The PDK used here is IHP SG13G2 with a modified .lib file: the timing, capacitance and power values were changed, while the .lef, .gds and wire RC files are unchanged. All results below are for the modified .lib, and differ from what the original PDK gives.

## src/rtl/cf_bcd_tick_counter.sv

```systemverilog
// cf_bcd_tick_counter
// Samples the divider's slow_clk as data and turns each rising edge into a
// one-cycle tick. Ticks are counted in a packed BCD up/down counter that is
// gated by a small run/pause/clear state machine.

module cf_bcd_tick_counter #(
  parameter int DIGITS = 4
) (
  input  logic                  clk,
  input  logic                  RST,
  input  logic                  slow_clk,
  input  logic                  start,
  input  logic                  stop,
  input  logic                  clear,
  input  logic                  dir,
  output logic [4*DIGITS-1:0]   count,
  output logic                  tick,
  output logic                  wrap,
  output logic                  running,
  output logic [1:0]            state
);

  localparam int W = 4 * DIGITS;

  typedef enum logic [1:0] {
    IDLE  = 2'b00,
    RUN   = 2'b01,
    PAUSE = 2'b10
  } state_t;

  state_t         state_q;
  state_t         state_d;
  logic           s1;
  logic           s2;
  logic           s3;
  logic [W-1:0]   count_q;
  logic [W-1:0]   count_step;
  logic           roll;
  logic           wrap_q;

  // Three-flop chain: s1/s2 synchronise slow_clk, s3 remembers the previous level
  always_ff @(posedge clk) begin
    if (RST) begin
      s1 <= 1'b0;
      s2 <= 1'b0;
      s3 <= 1'b0;
    end else begin
      s1 <= slow_clk;
      s2 <= s1;
      s3 <= s2;
    end
  end

  assign tick = s2 & ~s3;

  // State register
  always_ff @(posedge clk) begin
    if (RST) begin
      state_q <= IDLE;
    end else begin
      state_q <= state_d;
    end
  end

  // Next-state logic; clear dominates, then start, then stop
  always_comb begin
    state_d = state_q;
    if (clear) begin
      state_d = IDLE;
    end else begin
      case (state_q)
        IDLE:    if (start) state_d = RUN;
        RUN:     if (stop)  state_d = PAUSE;
        PAUSE:   if (start) state_d = RUN;
        default: state_d = IDLE;
      endcase
    end
  end

  // Outputs decoded from the registered state only
  always_comb begin
    state   = state_q;
    running = (state_q == RUN);
  end

  // One BCD step in the requested direction; roll survives only if every digit wrapped
  always_comb begin
    count_step = count_q;
    roll       = 1'b1;
    for (int i = 0; i < DIGITS; i++) begin
      if (roll) begin
        if (dir) begin
          if (count_q[4*i +: 4] >= 4'd9) begin
            count_step[4*i +: 4] = 4'd0;
          end else begin
            count_step[4*i +: 4] = count_q[4*i +: 4] + 4'd1;
            roll                 = 1'b0;
          end
        end else begin
          if (count_q[4*i +: 4] == 4'd0) begin
            count_step[4*i +: 4] = 4'd9;
          end else begin
            count_step[4*i +: 4] = count_q[4*i +: 4] - 4'd1;
            roll                 = 1'b0;
          end
        end
      end
    end
  end

  // Count register: clear beats a coincident tick, ticks only count while already in RUN
  always_ff @(posedge clk) begin
    if (RST) begin
      count_q <= '0;
      wrap_q  <= 1'b0;
    end else if (clear) begin
      count_q <= '0;
      wrap_q  <= 1'b0;
    end else if (tick && (state_q == RUN)) begin
      count_q <= count_step;
      wrap_q  <= roll;
    end else begin
      wrap_q  <= 1'b0;
    end
  end

  assign count = count_q;
  assign wrap  = wrap_q;

endmodule
```

## config.mk

```make
export PLATFORM = ihp-sg13g2
export DESIGN_NAME = cf_bcd_tick_counter
export DESIGN_NICKNAME = d
export VERILOG_FILES = /design/src/rtl/cf_bcd_tick_counter.sv
export SDC_FILE = /design/constraint.sdc
export NUM_CORES = 1
export LEC_CHECK = 0
export CAP_MARGIN = 10
export CELL_PAD_IN_SITES_DETAIL_PLACEMENT = 1
export CELL_PAD_IN_SITES_GLOBAL_PLACEMENT = 1
export CORE_MARGIN = 20
export CORE_UTILIZATION = 29
export CTS_BUF_LIST = sg13g2_buf_4 sg13g2_buf_8
export CTS_CLUSTER_DIAMETER = 200
export DETAILED_ROUTE_END_ITERATION = 10
export DONT_BUFFER_PORTS = 1
export LIB_FILES = /design/modified/sg13g2_stdcell_typ_1p20V_25C.lib
export PLACE_DENSITY = 0.53
export SYNTH_ARGS = -nofsm -noshare
export SYNTH_HDL_FRONTEND = slang
export SYNTH_SLANG_ARGS = --single-unit
export TNS_END_PERCENT = 20
```

## constraint.sdc

```tcl
create_clock -name clk -period 2 [get_ports clk]
set_clock_uncertainty 0.05 [all_clocks]
set_input_delay 0.4 -clock clk [delete_from_list [all_inputs] [get_ports clk]]
set_output_delay 0.4 -clock clk [all_outputs]
set_load 0.005 [all_outputs]
```

## ihp-sg13g2_excerpts/config.mk

```make
# From ihp-sg13g2/config.mk (excerpt)
# The design's config.mk overrides what is set with ?=.
export DONT_USE_CELLS += \
sg13g2_lgcp_1 \
sg13g2_sighold \
sg13g2_slgcp_1 \
sg13g2_dfrbp_2
export IO_PLACER_V ?= Metal2
export IO_PLACER_H ?= Metal3
export MIN_ROUTING_LAYER    ?= Metal2
export MAX_ROUTING_LAYER    ?= Metal5
```

## ihp-sg13g2_excerpts/tech.lef

```lef
# From ihp-sg13g2/lef/sg13g2_tech.lef (excerpt)
LAYER Metal2
  TYPE ROUTING ;
  DIRECTION VERTICAL ;
  PITCH 0.48 ;
  WIDTH 0.20 ;
END Metal2
LAYER Metal3
  TYPE ROUTING ;
  DIRECTION HORIZONTAL ;
  PITCH 0.42 ;
  WIDTH 0.20 ;
END Metal3
LAYER Metal4
  TYPE ROUTING ;
  DIRECTION VERTICAL ;
  PITCH 0.48 ;
  WIDTH 0.20 ;
END Metal4
LAYER Metal5
  TYPE ROUTING ;
  DIRECTION HORIZONTAL ;
  PITCH 0.42 ;
  WIDTH 0.20 ;
END Metal5
# From ihp-sg13g2/lef/sg13g2_stdcell.lef (excerpt)
SITE CoreSite
  CLASS CORE ;
  SIZE 0.48 BY 3.78 ;
END CoreSite
```

## ihp-sg13g2_excerpts/setRC.tcl

```tcl
# From ihp-sg13g2/setRC.tcl (excerpt)
# kohm/um and pF/um, for estimates until the routed wires are extracted.
set_layer_rc -layer Metal2 -resistance 2.53519E-03 -capacitance 1.69121E-04
set_layer_rc -layer Metal3 -resistance 1.54329E-03 -capacitance 1.82832E-04
set_layer_rc -layer Metal4 -resistance 6.31424E-04 -capacitance 1.66454E-04
set_layer_rc -layer Metal5 -resistance 6.84051E-04 -capacitance 8.57431E-05
set_wire_rc -signal -resistance 2.07259E-03 -capacitance 1.73072E-04
set_wire_rc -clock -resistance 2.48603E-03 -capacitance 1.44812E-04
```

## ihp-sg13g2_excerpts/modified/cells.lib

```liberty
/* Modified .lib (not the original IHP SG13G2 values) */
/* Excerpt of the modified library that the flow read. Cells: for some kinds of gate, the type with
   the most instances after synthesis of run 1. Some cells of the worst setup path after synthesis
   of run 1 are included. Some of that path's arcs have their delay table, with only the index
   points near the path's slews and loads. Of an arc's conditions, only those that set its delay on
   the path are kept. Further tables are examples, with their first few index points only.
   Everything else is left out. */
/* /design/modified/sg13g2_stdcell_typ_1p20V_25C.lib (modified) */
library (sg13g2_stdcell_typ_1p20V_25C) {
  delay_model : table_lookup;
  capacitive_load_unit (1,pf);
  leakage_power_unit : "1pW";
  time_unit : "1ns";
  voltage_unit : "1V";
  input_threshold_pct_fall : 50;
  input_threshold_pct_rise : 50;
  nom_voltage : 1.2;
  output_threshold_pct_fall : 50;
  output_threshold_pct_rise : 50;
  slew_lower_threshold_pct_fall : 20;
  slew_lower_threshold_pct_rise : 20;
  slew_upper_threshold_pct_fall : 80;
  slew_upper_threshold_pct_rise : 80;
  power_lut_template (POWER_7x7ds1) {
    variable_1 : input_transition_time;
    variable_2 : total_output_net_capacitance;
  }
  lu_table_template (TIMING_DELAY_7x7ds1) {
    variable_1 : input_net_transition;
    variable_2 : total_output_net_capacitance;
  }
  power_lut_template (passive_POWER_7x1ds1) {
    variable_1 : input_transition_time;
  }
  cell (sg13g2_a21oi_1) {
    area : 9.072;
    cell_leakage_power : 185.453;
    pin (Y) {
      direction : "output";
      function : "!((A1*A2)+B1)";
      max_capacitance : 0.3;
      internal_power () {
        related_pin : "B1";
        rise_power (POWER_7x7ds1) {
          index_1 ("0.0186, 0.0966");
          index_2 ("0.001, 0.0234");
          values ( \
            "0.00297645, 0.00357032", \
            "0.00289756, 0.00324001" \
          );
        }
      }
    }
    pin (A1) {
      direction : "input";
      capacitance : 0.00394824;
    }
    pin (A2) {
      direction : "input";
      capacitance : 0.00399483;
    }
    pin (B1) {
      direction : "input";
      capacitance : 0.00377056;
    }
  }
  cell (sg13g2_a221oi_1) {
    area : 14.5152;
    pin (Y) {
      direction : "output";
      function : "!((A1*A2)+(B1*B2)+C1)";
      max_capacitance : 0.3;
      timing () {
        related_pin : "B2";
        timing_sense : negative_unate;
        timing_type : combinational;
        when : "(A1 * !A2 * B1 * !C1)";
        cell_rise (TIMING_DELAY_7x7ds1) {
          index_1 ("0.0966, 0.174, 0.3294");
          index_2 ("0.001, 0.0234, 0.039");
          values ( \
            "0.160795, 0.398356, 0.560708", \
            "0.185837, 0.429922, 0.592471", \
            "0.22427, 0.490867, 0.656399" \
          );
        }
      }
    }
    pin (A1) {
      direction : "input";
      capacitance : 0.00388618;
    }
    pin (A2) {
      direction : "input";
      capacitance : 0.00393324;
    }
    pin (B1) {
      direction : "input";
      capacitance : 0.00383113;
    }
    pin (B2) {
      direction : "input";
      capacitance : 0.00395697;
    }
    pin (C1) {
      direction : "input";
      capacitance : 0.00374123;
    }
  }
  cell (sg13g2_and2_1) {
    area : 9.072;
    cell_leakage_power : 163.756;
    pin (X) {
      direction : "output";
      function : "(A*B)";
      max_capacitance : 0.3;
      timing () {
        related_pin : "A";
        timing_sense : positive_unate;
        timing_type : combinational;
        cell_rise (TIMING_DELAY_7x7ds1) {
          index_1 ("0.0186, 0.0966");
          index_2 ("0.001, 0.0234, 0.039");
          values ( \
            "0.0987833, 0.201272, 0.26639", \
            "0.146746, 0.250685, 0.315689" \
          );
        }
      }
    }
    pin (A) {
      direction : "input";
      capacitance : 0.00353416;
    }
    pin (B) {
      direction : "input";
      capacitance : 0.00352521;
    }
  }
  cell (sg13g2_buf_1) {
    area : 7.2576;
    cell_leakage_power : 126.865;
    pin (X) {
      direction : "output";
      function : "A";
      max_capacitance : 0.3;
      timing () {
        related_pin : "A";
        timing_sense : positive_unate;
        timing_type : combinational;
        cell_fall (TIMING_DELAY_7x7ds1) {
          index_1 ("0.0186, 0.0966");
          index_2 ("0.0234, 0.039");
          values ( \
            "0.106812, 0.141346", \
            "0.140715, 0.175314" \
          );
        }
      }
    }
    pin (A) {
      direction : "input";
      capacitance : 0.00228602;
    }
  }
  cell (sg13g2_dfrbpq_1) {
    area : 48.9888;
    cell_leakage_power : 816.826;
    pin (Q) {
      direction : "output";
      function : "IQ";
      max_capacitance : 0.3;
      timing () {
        related_pin : "CLK";
        timing_sense : non_unate;
        timing_type : rising_edge;
        cell_rise (TIMING_DELAY_7x7ds1) {
          index_1 ("0.0186, 0.0966, 0.174");
          index_2 ("0.001, 0.0234, 0.039");
          values ( \
            "0.157875, 0.223772, 0.267521", \
            "0.195822, 0.262299, 0.306165", \
            "0.221748, 0.288102, 0.331958" \
          );
        }
      }
    }
    pin (CLK) {
      direction : "input";
      capacitance : 0.00288047;
      internal_power () {
        rise_power (passive_POWER_7x1ds1) {
          index_1 ("0.0186, 0.0966");
          values ( \
            "0.0183377, 0.0176964" \
          );
        }
      }
    }
    pin (D) {
      direction : "input";
      capacitance : 0.0014764;
    }
    pin (RESET_B) {
      direction : "input";
      capacitance : 0.00529013;
    }
    ff (IQ,IQN) {
      clear : "RESET_B'";
      clocked_on : "CLK";
      next_state : "D";
    }
  }
  cell (sg13g2_inv_1) {
    area : 5.4432;
    cell_leakage_power : 123.486;
    pin (Y) {
      direction : "output";
      function : "!(A)";
      max_capacitance : 0.3;
    }
    pin (A) {
      direction : "input";
      capacitance : 0.00378503;
    }
  }
  cell (sg13g2_inv_2) {
    area : 7.2576;
    pin (Y) {
      direction : "output";
      function : "!(A)";
      max_capacitance : 0.6;
      timing () {
        related_pin : "A";
        timing_sense : negative_unate;
        timing_type : combinational;
        cell_fall (TIMING_DELAY_7x7ds1) {
          index_1 ("0.174, 0.3294, 0.6408");
          index_2 ("0.001, 0.0468");
          values ( \
            "0.0730357, 0.257023", \
            "0.0916858, 0.343189", \
            "0.116954, 0.470526" \
          );
        }
      }
    }
    pin (A) {
      direction : "input";
      capacitance : 0.00749084;
    }
  }
  cell (sg13g2_mux2_1) {
    area : 18.144;
    cell_leakage_power : 394.142;
    pin (X) {
      direction : "output";
      function : "(!S*A0)+(S*A1)";
      max_capacitance : 0.3;
      timing () {
        related_pin : "A0";
        timing_sense : positive_unate;
        timing_type : combinational;
        cell_rise (TIMING_DELAY_7x7ds1) {
          index_1 ("0.0186, 0.0966");
          index_2 ("0.001, 0.0234");
          values ( \
            "0.132974, 0.251837", \
            "0.192748, 0.312171" \
          );
        }
      }
    }
    pin (A0) {
      direction : "input";
      capacitance : 0.00322544;
    }
    pin (A1) {
      direction : "input";
      capacitance : 0.00334615;
    }
    pin (S) {
      direction : "input";
      capacitance : 0.00585836;
    }
  }
  cell (sg13g2_nand2b_1) {
    area : 9.072;
    cell_leakage_power : 117.042;
    pin (Y) {
      direction : "output";
      function : "!(!A_N*B)";
      max_capacitance : 0.3;
      timing () {
        related_pin : "B";
        timing_sense : negative_unate;
        timing_type : combinational;
        cell_fall (TIMING_DELAY_7x7ds1) {
          index_1 ("0.174, 0.3294");
          index_2 ("0.001, 0.0234");
          values ( \
            "0.12219, 0.322106", \
            "0.152292, 0.404627" \
          );
        }
      }
    }
    pin (A_N) {
      direction : "input";
      capacitance : 0.00251124;
    }
    pin (B) {
      direction : "input";
      capacitance : 0.00338841;
    }
  }
  cell (sg13g2_nor3_1) {
    area : 9.072;
    cell_leakage_power : 136.921;
    pin (Y) {
      direction : "output";
      function : "!(A+B+C)";
      max_capacitance : 0.3;
    }
    pin (A) {
      direction : "input";
      capacitance : 0.00310131;
    }
    pin (B) {
      direction : "input";
      capacitance : 0.00311293;
    }
    pin (C) {
      direction : "input";
      capacitance : 0.00298572;
    }
  }
  cell (sg13g2_nor3_2) {
    area : 16.3296;
    pin (Y) {
      direction : "output";
      function : "!(A+B+C)";
      max_capacitance : 0.6;
      timing () {
        related_pin : "A";
        timing_sense : negative_unate;
        timing_type : combinational;
        cell_rise (TIMING_DELAY_7x7ds1) {
          index_1 ("0.0966, 0.174");
          index_2 ("0.001, 0.0468");
          values ( \
            "0.168905, 0.53733", \
            "0.1954, 0.576022" \
          );
        }
      }
    }
    pin (A) {
      direction : "input";
      capacitance : 0.00593248;
    }
    pin (B) {
      direction : "input";
      capacitance : 0.00592435;
    }
    pin (C) {
      direction : "input";
      capacitance : 0.00573901;
    }
  }
  cell (sg13g2_o21ai_1) {
    area : 9.072;
    cell_leakage_power : 226.686;
    pin (Y) {
      direction : "output";
      function : "!((A1+A2)*B1)";
      max_capacitance : 0.3;
      timing () {
        related_pin : "A1";
        timing_sense : negative_unate;
        timing_type : combinational;
        cell_rise (TIMING_DELAY_7x7ds1) {
          index_1 ("0.0186, 0.0966");
          index_2 ("0.001, 0.0234");
          values ( \
            "0.0655047, 0.219154", \
            "0.0934413, 0.250911" \
          );
        }
      }
      internal_power () {
        related_pin : "B1";
        rise_power (POWER_7x7ds1) {
          index_1 ("0.0186, 0.0966, 0.174");
          index_2 ("0.001, 0.0234");
          values ( \
            "0.00289992, 0.00377931", \
            "0.0026373, 0.00337515", \
            "0.0028912, 0.00312745" \
          );
        }
      }
    }
    pin (A1) {
      direction : "input";
      capacitance : 0.00411329;
    }
    pin (A2) {
      direction : "input";
      capacitance : 0.00407553;
    }
    pin (B1) {
      direction : "input";
      capacitance : 0.00391575;
    }
  }
  cell (sg13g2_or3_1) {
    area : 12.7008;
    cell_leakage_power : 243.846;
    pin (X) {
      direction : "output";
      function : "(A+B+C)";
      max_capacitance : 0.3;
      timing () {
        related_pin : "A";
        timing_sense : positive_unate;
        timing_type : combinational;
        cell_rise (TIMING_DELAY_7x7ds1) {
          index_1 ("0.0186, 0.0966");
          index_2 ("0.001, 0.0234");
          values ( \
            "0.0619741, 0.126909", \
            "0.101224, 0.166538" \
          );
        }
      }
    }
    pin (A) {
      direction : "input";
      capacitance : 0.00280177;
    }
    pin (B) {
      direction : "input";
      capacitance : 0.00272984;
    }
    pin (C) {
      direction : "input";
      capacitance : 0.00259533;
    }
  }
  cell (sg13g2_tiehi) {
    area : 7.2576;
    cell_leakage_power : 98.7124;
    pin (L_HI) {
      direction : "output";
      function : "1";
    }
  }
  cell (sg13g2_xnor2_1) {
    area : 14.5152;
    cell_leakage_power : 202.558;
    pin (Y) {
      direction : "output";
      function : "!(A^B)";
      max_capacitance : 0.3;
      timing () {
        related_pin : "A";
        timing_sense : non_unate;
        timing_type : combinational;
        cell_rise (TIMING_DELAY_7x7ds1) {
          index_1 ("0.0186, 0.0966, 0.174");
          index_2 ("0.001, 0.0234");
          values ( \
            "0.0794183, 0.272166", \
            "0.119629, 0.319131", \
            "0.144609, 0.359696" \
          );
        }
      }
    }
    pin (A) {
      direction : "input";
      capacitance : 0.0062964;
    }
    pin (B) {
      direction : "input";
      capacitance : 0.00569891;
    }
  }
}
```

# results with the modified .lib
* Word level (Yosys, flattened, before mapping) *
Index checks and enable logic that the tools add are counted.

operators by class
  add/sub/neg operators = 8
  magnitude comparators = 4
  equal/unequal tests = 4
  mux-type cells = 29
  bitwise logic cells = 4
  reduce and logical (&&, ||, !) cells = 13

operators by type and width
  cell                                                    count
  2-to-1 mux 4 bit                                        12
  adder 4 x 1 -> 4 bit (second input constant)            4
  >= comparator 4 bit (second input constant)             4
  zero test 4 bit                                         4
  subtractor 4 x 1 -> 4 bit (second input constant)       4
  2-to-1 mux 1 bit                                        14
  AND reduction 2 bit                                     4
  2-to-1 mux 2 bit                                        2
  case mux 2 bit (2 select lines)                         1
  OR reduction 2 bit                                      2
  OR reduction 4 bit                                      1
  NOT 1 bit                                               3
  == test 2 x 1 -> 1 bit (second input constant)          1
  == test 2 bit (second input constant)                   1
  zero test 2 bit                                         1
  inequality test 2 x 1 -> 1 bit (second input constant)  1
  inequality test 2 bit (second input constant)           1
  bitwise AND 1 bit                                       1
  logical AND 1 bit                                       1

word-level totals
  flip-flop bits (word level) = 22
  input port bits = 7
  output and inout bits = 21
  logic and storage cells = 71

* Logic depth before layout (Yosys ltp) *
Gate-level depths: netlist of run 1.

  word-level depth = 7
  mapped depth = 7
  mapped depth without buffers = 5

* Worst setup path before layout of run 1 *
Ideal clock, no wire load.

  path kind = in2reg
  start point = input dir
  end point = register wrap_q, in the netlist wrap
  setup time = 0.146 ns
  data arrival time = 1.775 ns
  data required time = 1.804 ns
  path slack = 0.029 ns
  cell stages on the path = 6
  path buffers = 1
  cells stage by stage = buf_1 > nor4_1 > nand2b_1 > a221oi_1 > inv_2 > nor3_2

on the way
  longest elaborated chain between the ends = 5
  elaborated cells between the ends (all ways) = 8
  classes of those cells = mux: 6; bitwise: 1; reduce/logical: 1

ends and longest elaborated chain
  what                            line  source
  from (decl)                     15    input logic dir,
  2-to-1 mux 1 bit                92    if (dir) begin
  2-to-1 mux 1 bit (2 in series)  91    if (roll) begin
  NOT 1 bit (no line)             --
  OR reduction 4 bit (no line)    --
  to (signal assigned)            121   wrap_q <= roll;
  to (decl)                       39    logic wrap_q;

Several ways; a longest one is shown, not always the timed one.
A chain may end at the register's enable or synchronous reset.

* Worst setup path after layout of run 1 *
  start point = register count_q[3], in the netlist count[3]
  end point = register wrap_q, in the netlist wrap

on the way
  longest elaborated chain between the ends = 7
  elaborated cells between the ends (all ways) = 9
  classes of those cells = order compare: 1; mux: 5; bitwise: 1; reduce/logical: 2

ends and longest elaborated chain
  what                                                           line     source
  from (decl)                                                    36       logic [W-1:0] count_q;
  from (signal assigned)                                         120      count_q <= count_step;
  >= comparator 4 bit / zero test 4 bit (equally long branches)  93, 100
  2-to-1 mux 1 bit, on equally long branches                     93, 100
  2-to-1 mux 1 bit *                                             92
  2-to-1 mux 1 bit * (2 in series)                               91
  NOT 1 bit (no line) *                                          --
  OR reduction 4 bit (no line) *                                 --

Every way passes the cells marked *; elsewhere a longest branch is shown, timed or not.

* The excerpt's cells in the synthesized netlist of run 1 *
instances and area
  cell type         count  total area (µm²)
  dfrbpq_1          22     1077.8
  a21oi_1           22     199.6
  o21ai_1           18     163.3
  nand2b_1          16     145.2
  nor3_1            11     99.8
  buf_1             8      58.1
  a221oi_1          6      87.1
  and2_1            6      54.4
  xnor2_1           5      72.6
  inv_1             5      27.2
  or3_1             2      25.4
  mux2_1            1      18.1
  nor3_2            1      16.3
  inv_2             1      7.3
  tiehi             1      7.3
  other types (22)  88     1030.5
  total             213    3089.8

* Slew, load and delay along the worst setup path after synthesis of run 1 *
Ideal clock, no wire load.

start of the path
  path kind = in2reg
  arrival at the input port = 0.4000 ns

arcs
  cell type  timing arc  edge in and out  slew at the input (ns)  load (pF)  arc delay (ns)
  buf_1      A->X        fall->fall       0.0000                  0.0299     0.1131
  nor4_1     D->Y        fall->rise       0.0981                  0.0066     0.2917
  nand2b_1   B->Y        rise->fall       0.3165                  0.0039     0.1816
  a221oi_1   B2->Y       fall->rise       0.1165                  0.0243     0.4160
  inv_2      A->Y        rise->fall       0.4402                  0.0140     0.1824
  nor3_2     A->Y        fall->rise       0.1473                  0.0015     0.1901

end of the path
  data arrival time = 1.7749 ns
  data required time = 1.8040 ns
  path slack = 0.0292 ns

# results with the modified .lib
==> metrics.cfg, run 1 <==
[sta]
final-max-slew-violation-count = 0
post-route-period-util = 0.918
tightest_slew_ns = 0.391
max_clock_freq_ghz = 0.545
setup_viol = 0
maxSlewHeadroom = 0.844
fin_setup_tns_ns = 0
fanout_violations = 0
fin_crit_ns = 1.84
rsz0062_at_grt = no
finalHoldViolCount = 0

[worst_setup_path]
cp.required_ns = 1.99
path_depth = 7
crit_start = count[3]
ff2ff_path_depth = 7
path_cells = buf_1 > and2_1 > nand4_1 > a221oi_1 > buf_1 > inv_2 > nor3_2
endpoint_kind = flop
r2r-start = count[3]
path_delay_family = simple AND/OR/NAND/NOR gates
regToRegEndpoint = wrap
critPathBufInv = 3
cp_slowest_cell = nand4_1
r2r_slack_ns = 0.16
cp_slowest_stage_delay_ns = 0.31
crit_arrival_ns = 1.83
endpoint = wrap
cp_max_fo = 7
startpoint_type = flop
worstSetupPathType = flop to flop
crit_top_cell = buf_1

[global_route]
grt_pass1_vias = 1569
grt_max_degree = 31
antenna_found_initial = 0
grt-ovfl-total = 0
track_usage = 0.0425
grt_pass1_wl_mm = 9.71

[hold_path]
min_path_type = input pin to flop

[place]
dpl_cell_area_um2 = 3090
port_buffers = 0
dp.final_hpwl_mm = 4.76
gp_congestion = 0.472

[floorplan]
num_io_pins = 28
die_area_um2 = 20500
initial_core_util = 0.306
num_rows = 26
die_x_um = 143
die_h_um = 143
coreArea_um2 = 10100
tap_cells = 0

[power]
p_int_mw = 1.10
clock_power_share = 0.164
combPwrFrac = 0.033
netSwitchingPower_uw = 134
peakVddDrop_mv = 2.09
leakage_nw = 694
switching_share = 0.108
seqPwrFrac = 0.803
p_per_area_nw_per_um2 = 389
p_total_mw = 1.24

[synthesis]
syn_inst = 213
synth_area_per_cell_um2 = 14.5
ys_warn_count = 1
synth.top_cells.by_area = dfrbpq_1 (35%), a21oi_1 (6.5%), o21ai_1 (5.3%)
yosysSeqAreaShare = 0.349
synth_cell_types = 37
ys_seq_elements = 22
yosysTopAreaCellShare = 0.349
synth_largest_area_cell = dfrbpq_1
synth_common_cells = a21oi_1 (22), dfrbpq_1 (22), o21ai_1 (18), nand2b_1 (16), nand2_1 (13)
synth_area_um2 = 3090
synth_top_flop_cell = dfrbpq_1

[drt]
drc_errors = 0
wl_per_cell_um = 24.9
ant_nets = 0
wl_mm = 6.15
drt_iter0_drc = 98
vias_per_cell = 6.06
num_vias = 1496
first_pass_iters = 4

[clock_network]
cts_tree = built
cts_setup_buffers = 0
h-tree-depth = 2
cts_made_buffers = 5
clk_latency_ns = 0.19
hold_buffers = 0
cts_resized = 0
cts_buffer_depth = 2
clock-sinks = 22
clk_pin_slew_ns = 0.05
clockRootBuffer = buf_4

[layout]
area_growth_pct = 2.94
drive_above_1_share = 0.0567
layout.nets = 254
diodes = 0
design_area_um2 = 3180

[outcome]
status = completed

[flow_run]
cap_viol_max_count = 0

-- layer usage --
layer	vias up	wire, um	global-route usage
Metal5	-	0	0
Metal4	0	18	0
Metal3	4	2750	0.0692
Metal2	684	3380	0.105
Metal1	808	-	-
-- placed cells by master, fill, tap and decap left out, types with 5 or more instances in the layout --
| cell | count |
|---|---|
| xnor2_1 | 5 |
| inv_1 | 7 |
| dfrbpq_1 | 22 |
| a21oi_1 | 22 |
| a221oi_1 | 6 |
| nand2b_1 | 16 |
| o21ai_1 | 18 |
| buf_4 | 5 |
| and2_1 | 6 |
| nand3_1 | 10 |
| tiehi | 22 |
| nor2b_1 | 8 |
| nand4_1 | 5 |
| nand2_1 | 13 |
| nand3b_1 | 8 |
| nor3_1 | 11 |
| buf_1 | 25 |
| nor2_1 | 11 |
-- power by group through the flow --
stage	Combinational, mW	Sequential (mW)	Clock (mW)
after global routing	0.0463	0.991	0.232
after floorplan	0.0392	1.01	0
after detailed placement	0.0406	1.01	0
after global placement	0.0408	1.01	0
after CTS	0.0406	0.992	0.214
final	0.0412	0.993	0.203
-- flip-flops by register name, summed over array words and instances (netlist names) --
register	flops
s1	1
state	2
s2	1
s3	1
wrap	1
count	16
-- area by class of cell --
class / count / area (um^2)
tie: 22 / 160
multi-input combinational: 164 / 1630
clock inverter: 2 / 10.9
inverter: 6 / 34.5
fill: 776 / 6910
timing repair buffer: 26 / 191
clock buffer: 5 / 72.6
sequential: 22 / 1080
-- kinds of logic (layout without fill, tap and decap cells) --
logic type      after synthesis  count (layout)  synth area share
simple gates                105             105             0.326
flops                        22              22             0.349
buf+inv                      26              39             0.120
xor+xnor                      6               6            0.0282
compound gates               52              52             0.168
other cells                   1              22           0.00235
mux                           1               1           0.00587
-- metrics by stage --
stage	hold slack (ns)	util	cells	worst slack [ns]
after global routing	0.209	0.315	247	0.0152
final	0.226	0.315	247	0.165
after detailed placement	0.253	0.306	239	0.116
after floorplan	0.245	-	234	0.0292
after CTS	0.219	0.314	246	0.0993
after global placement	0.249	0.306	239	0.158
-- how the worst min path moves through the flow --
stage                     cells after the start  endpoint  slack [ns]  startpoint
final                                         1        s3        0.23         RST
after detailed placement                      1        s2        0.25          s1
after global placement                        1        s2        0.25          s1
after floorplan                               1        s2        0.24          s1
after global routing                          1        s2        0.21         RST
after CTS                                     1        s2        0.22         RST
Power figures use the tool's default switching activity.
==> run 2: changes to the inputs <==
- ABC_AREA: unset -> 1
- PLACE_DENSITY: 0.53 -> 0.55
# results with the modified .lib
==> metrics.cfg, run 2 <==
[place]
gp_congestion = 0.482  ; +2.2%
port_buffers = 0  ; unchanged
dp.final_hpwl_mm = 4.10  ; -14%
dpl.cell_count = 213  ; -11%

[worst_setup_path]
crit_arrival_ns = 1.65  ; -0.18 ns
critPathBufInv = 0  ; -3
worstSetupPathType = flop to flop
path_delay_family = simple AND/OR/NAND/NOR gates
startpoint_type = flop
cp.required_ns = 2.00  ; about the same
ff2ff_path_depth = 7  ; unchanged
cp_slowest_cell = nor2_1
endpoint_kind = flop
regToRegEndpoint = count[13]
path_cells = nor2_1 > nand2_2 > nand2_2 > nand2_1 > o21ai_1 > o21ai_1 > nor2_1
r2r-start = count[12]
cp_slowest_stage_delay_ns = 0.29  ; -0.02 ns
cp_max_fo = 5  ; -2
r2r_slack_ns = 0.35  ; +0.19 ns

[global_route]
grt_max_degree = 12  ; -61%
grt_pass1_vias = 1305  ; -17%
grt_pass1_wl_mm = 8.27  ; -15%
grt-ovfl-total = 0  ; unchanged
track_usage = 0.0418  ; -0.000702
antenna_found_initial = 0  ; unchanged

[drt]
drc_errors = 0  ; unchanged
first_pass_iters = 4  ; unchanged
wl_per_cell_um = 22.8  ; -8.3%
wl_mm = 5.02  ; -18%
drt_iter0_drc = 34  ; -65%
vias_per_cell = 5.57  ; -8.1%
num_vias = 1225  ; -18%
ant_nets = 0  ; unchanged

[floorplan]
die_area_um2 = 17600  ; -14%
coreArea_um2 = 8010  ; -21%
initial_core_util = 0.310  ; +0.00439
tap_cells = 0  ; unchanged
die_h_um = 133  ; -7.4%
num_io_pins = 28  ; unchanged
num_rows = 23  ; -12%
die_x_um = 133  ; -7.4%

[hold_path]
min_path_type = input pin to flop
hold_depth = 1  ; unchanged
hold_start = RST
worstHoldEndpoint = s1

[power]
leakage_nw = 528  ; -24%
seqPwrFrac = 0.809  ; +0.006
p_total_mw = 1.23  ; -0.67%
peakVddDrop_mv = 2.43  ; +16%
switching_share = 0.106  ; -0.00236
combPwrFrac = 0.030  ; -0.003
p_per_area_nw_per_um2 = 450  ; +16%
netSwitchingPower_uw = 130  ; -2.8%
p_int_mw = 1.10  ; -0.39%
clock_power_share = 0.162  ; -0.002

[layout]
post_layout_nonfiller_instances = 220  ; -11%
final_common_cell = o21ai_1
multi_input_area_um2 = 1230  ; -25%
drive_above_1_share = 0.0818  ; +0.0251
area_growth_pct = 9.77
fillCellCount = 620  ; -20%
layout.nets = 227  ; -11%
diodes = 0  ; unchanged
final_cell_mix = o21ai_1 (31), inv_1 (24), a21oi_1 (23)
final-seq-area_um2 = 1080  ; unchanged
largest_reg_flops = 16  ; unchanged

[synthesis]
ys_seq_elements = 22  ; unchanged
yosysMostFrequentCell = o21ai_1
yosysSeqAreaShare = 0.433  ; +0.0845
synth_area_per_cell_um2 = 13.0  ; -10%
synth_largest_area_cell = dfrbpq_1
synth_top_flop_cell = dfrbpq_1
yosysTopAreaCellShare = 0.433  ; +0.0845
synth.top_cells.by_area = dfrbpq_1 (43%), o21ai_1 (11%), a21oi_1 (8.4%)
synth_area_um2 = 2490  ; -19%
synth_cell_types = 25  ; -32%
synth_common_cells = o21ai_1 (31), nand2_1 (24), a21oi_1 (23)
ys_warn_count = 1  ; unchanged
syn_inst = 191  ; -10%

[clock_network]
clk_pin_slew_ns = 0.05  ; about the same
h-tree-depth = 2  ; unchanged
cts_setup_buffers = 0  ; unchanged
clk_latency_ns = 0.19  ; about the same
cts_tree = built
hold_buffers = 0  ; unchanged
clock-sinks = 22  ; unchanged
cts_made_buffers = 5  ; unchanged
cts_buffer_depth = 2  ; unchanged
clockRootBuffer = buf_4

[sta]
rsz0062_at_grt = no
final-max-slew-violation-count = 0  ; unchanged
post-route-period-util = 0.824  ; -0.0942
fin_crit_ns = 1.65  ; -0.188 ns
fin_setup_tns_ns = 0  ; unchanged
max_clock_freq_ghz = 0.607  ; +11%
maxSlewHeadroom = 0.873  ; +0.0292
finalHoldViolCount = 0  ; unchanged
setup_viol = 0  ; unchanged
fanout_violations = 0  ; unchanged
tightest_slew_ns = 0.318  ; -0.0731 ns

[outcome]
status = completed

[flow_run]
cap_viol_max_count = 0  ; unchanged

==> run 2: through the flow <==
stage	worst slack, ns	utilization	hold WS (ns)	instance area [um^2]
after floorplan	0.392	-	0.245	2640
after global placement	0.233	0.329	0.248	2640
after detailed placement	0.194	0.329	0.259	2640
after CTS	0.160	0.340	0.215	2720
after global routing	0.0933	0.341	0.213	2730
final	0.353	0.341	0.225	2730
==> run 2: worst max path at each step <==
stage          startpoint         to  slack [ns]  cells after the start
5_1_grt         count[12]  count[13]        0.09                      7
3_3_place_gp    count[12]  count[14]        0.23                      7
4_1_cts         count[12]  count[13]        0.16                      7
3_5_place_dp    count[12]  count[13]        0.19                      7
6_report        count[12]  count[13]        0.35                      7
2_1_floorplan         dir  count[13]        0.39                      6
==> run 2: cell families after synthesis <==
logic type                share of synthesized area
AOI/OAI and AO/OA                             0.217
buffers and inverters                        0.0715
DFF                                           0.433
and+or+nand+nor                               0.269
xor gates and xnor gates                    0.00584
other                                       0.00292
==> run 2: worst register-to-register path, stage delays in order, from the launching register on <==
cell,delay (ns)
dfrbpq_1,0.24
nor2_1,0.29
nand2_2,0.21
nand2_2,0.16
nand2_1,0.21
o21ai_1,0.16
o21ai_1,0.09
nor2_1,0.11
==> run 2: cell type report <==
| type | count | share of cell area |
|---|---|---|
| repair buffers | 4 | 0.0106 |
| inverters | 26 | 0.0545 |
| tie cells | 22 | 0.0585 |
| clock inverters | 2 | 0.00399 |
| multi-input cells | 139 | 0.451 |
| clock buffers | 5 | 0.0266 |
| flip-flops and latches | 22 | 0.395 |
==> run 2: repair_timing <==
item	4_1_cts	5_1_grt
endpoints found under the setup margin	0	2
hold endpoints to repair	0	0
gates resized for setup	0	2
==> run 2: power groups by stage <==
stage	clock network, mW	registers [mW]	logic, mW
after floorplan	0	1.01	0.0315
after global placement	0	1.01	0.0359
after detailed placement	0	1.01	0.0364
after CTS	0.213	0.992	0.0365
after global routing	0.226	0.991	0.0418
final	0.199	0.993	0.0365
==> run 2: metal layers <==
metal   wire (um)  up-vias  global-route usage
Metal3       2280        0              0.0706
Metal2       2750      547              0.0999
Metal1          -      678                   -
Metal4          0        0                   0
Metal5          0        -                   0
==> run 3: changes to the inputs <==
- PLACE_DENSITY: 0.55 -> 0.53
- clock period: 2 -> 1.7 ns (I/O delays scaled with it)
# results with the modified .lib
==> metrics.cfg, run 3 (synthesis results as in run 2) <==
[place]
port_buffers = 0  ; unchanged
dpl_cell_area_um2 = 2720  ; +3.0%
dp.final_hpwl_mm = 4.20  ; +2.5%
gp_congestion = 0.488  ; +1.2%
dp_slack_ns = 0.124  ; -0.0698 ns

[floorplan]
coreArea_um2 = 8010  ; unchanged
num_rows = 23  ; unchanged
die_h_um = 133  ; unchanged
num_io_pins = 28  ; unchanged
initial_core_util = 0.310  ; unchanged
tap_cells = 0  ; unchanged
die_area_um2 = 17600  ; unchanged
die_x_um = 133  ; unchanged

[power]
combPwrFrac = 0.030  ; about the same
peakVddDrop_mv = 2.33  ; -4.1%
netSwitchingPower_uw = 160  ; +23%
p_int_mw = 1.29  ; +18%
p_per_area_nw_per_um2 = 515  ; +15%
leakage_nw = 516  ; -2.4%
seqPwrFrac = 0.804  ; -0.005
clock_power_share = 0.166  ; +0.004
switching_share = 0.110  ; +0.00451
p_total_mw = 1.45  ; +18%

[sta]
fin_crit_ns = 1.54  ; -0.111 ns
post-route-period-util = 0.904  ; +0.0802
final-max-slew-violation-count = 0  ; unchanged
finalHoldViolCount = 0  ; unchanged
fanout_violations = 0  ; unchanged
setup_slack_ns = 0.164  ; -0.189 ns
fin_setup_tns_ns = 0  ; unchanged
maxSlewHeadroom = 0.907  ; +0.0341
tightest_slew_ns = 0.233  ; -0.0856 ns
rsz0062_at_grt = no
whs_ns = 0.162  ; -0.0629 ns
max_clock_freq_ghz = 0.651  ; +7.2%
setup_viol = 0  ; unchanged

[worst_setup_path]
cp_max_fo = 7  ; +2
cp_slowest_cell = nor2_1
endpoint_kind = flop
crit_arrival_ns = 1.55  ; -0.10 ns
r2r-start = count[4]
path_cells = nor2_1 > a21oi_2 > o21ai_1 > nor2_2 > buf_1 > o21ai_1 > nand2_1 > nor2_1
cp_slowest_stage_delay_ns = 0.24  ; -0.05 ns
startpoint_type = flop
worstSetupPathType = flop to flop
cp.required_ns = 1.71  ; -0.29 ns
regToRegEndpoint = count[11]
r2r_slack_ns = 0.16  ; -0.19 ns
ff2ff_path_depth = 8  ; +1
crit_start = count[4]

[drt]
drc_errors = 0  ; unchanged
wl_mm = 5.26  ; +4.8%
drt_iter0_drc = 40  ; +18%
ant_nets = 0  ; unchanged
wl_per_cell_um = 22.7  ; -0.64%
first_pass_iters = 4  ; unchanged
wl_metal4_um = 10  ; +10 um
wl_metal3_mm = 2.46  ; +7.9%
highest-signal-layer = Metal4
wl_metal2_mm = 2.80  ; +1.9%
num_vias = 1289  ; +5.2%
vias_per_cell = 5.56  ; -0.22%

[layout]
area_growth_pct = 13.3
final-seq-area_um2 = 1080  ; unchanged
drive_above_1_share = 0.0776  ; -0.00423
diodes = 0  ; unchanged
final_cell_mix = o21ai_1 (31), inv_1 (24), nand2_1 (24)
final_common_cell = o21ai_1
design_area_um2 = 2820  ; +3.2%
layout.nets = 239  ; +5.3%
multi_input_area_um2 = 1230  ; -0.15%
fillCellCount = 629  ; +1.5%
largest_reg_flops = 16  ; unchanged

[clock_network]
h-tree-depth = 2  ; unchanged
clock-sinks = 22  ; unchanged
clk_latency_ns = 0.19  ; about the same
cts_made_buffers = 5  ; unchanged
clockRootBuffer = buf_4
clk_pin_slew_ns = 0.05  ; about the same
cts_tree = built
cts_buffer_depth = 2  ; unchanged

[global_route]
grt_pass1_vias = 1364  ; +4.5%
grt_max_degree = 12  ; unchanged
grt_pass1_wl_mm = 8.30  ; +0.35%
antenna_found_initial = 0  ; unchanged
grt-ovfl-total = 0  ; unchanged
track_usage = 0.0423  ; +0.000578

[hold_path]
worstHoldEndpoint = s2
hold_depth = 1  ; unchanged
min_path_type = input pin to flop
hold_start = RST

[outcome]
status = completed

[flow_run]
cap_viol_max_count = 0  ; unchanged

==> run 3: cell count changes in the layout (fill, tap and decap cells not counted), sizes merged <==
cell	before	now
buf	9	21
==> run 3: what timing repair did <==
| action | CTS | global route |
|---|---|---|
| hold buffers | 0 | 0 |
| gates resized for setup | 0 | 1 |
| setup buffers | 0 | 1 |
| endpoints found under the setup margin | 0 | 2 |
==> run 3: worst max path at each step <==
stage / endpoint / cells after the start / slack, ns
after detailed placement: count[11] / 8 / 0.12
after floorplan: count[13] / 6 / 0.15
after global placement: count[11] / 9 / 0.14
after CTS: count[11] / 8 / 0.11
after global routing: count[11] / 9 / 0.002
final: count[11] / 8 / 0.16
==> run 3: power groups by stage <==
stage / clock, mW / combinational, mW / sequential, mW
global route: 0.276 / 0.0494 / 1.17
finish: 0.241 / 0.0437 / 1.17
global placement: 0 / 0.0428 / 1.18
floorplan: 0 / 0.0370 / 1.18
CTS: 0.253 / 0.0435 / 1.17
detailed placement: 0 / 0.0434 / 1.18
==> run 3: cell type report <==
cell class              instances  area share
repair buffers                 16      0.0419
multi-input cells             139       0.437
tie cells                      22      0.0567
flip-flops and latches         22       0.382
clock inverters                 2     0.00386
inverters                      26      0.0528
clock buffers                   5      0.0258
==> run 3: critical path: cells and delay by family (launching register included) <==
| family | cells | cell delay (ns) |
|---|---|---|
| AO/OA/AOI/OAI | 3 | 0.42 |
| buffers and inverters | 1 | 0.15 |
| flip-flops | 1 | 0.23 |
| AND/OR/NAND/NOR | 4 | 0.56 |
==> run 3: through the flow <==
step,std cells,utilization
after floorplan,212,-
after global placement,224,0.339
after detailed placement,224,0.339
after CTS,231,0.350
after global routing,232,0.352
final,232,0.352
==> run 3: per-layer routing <==
metal,global-route usage,vias to the layer above
Metal4,0,0
Metal1,-,708
Metal3,0.0732,2
Metal5,0,-
Metal2,0.0991,579
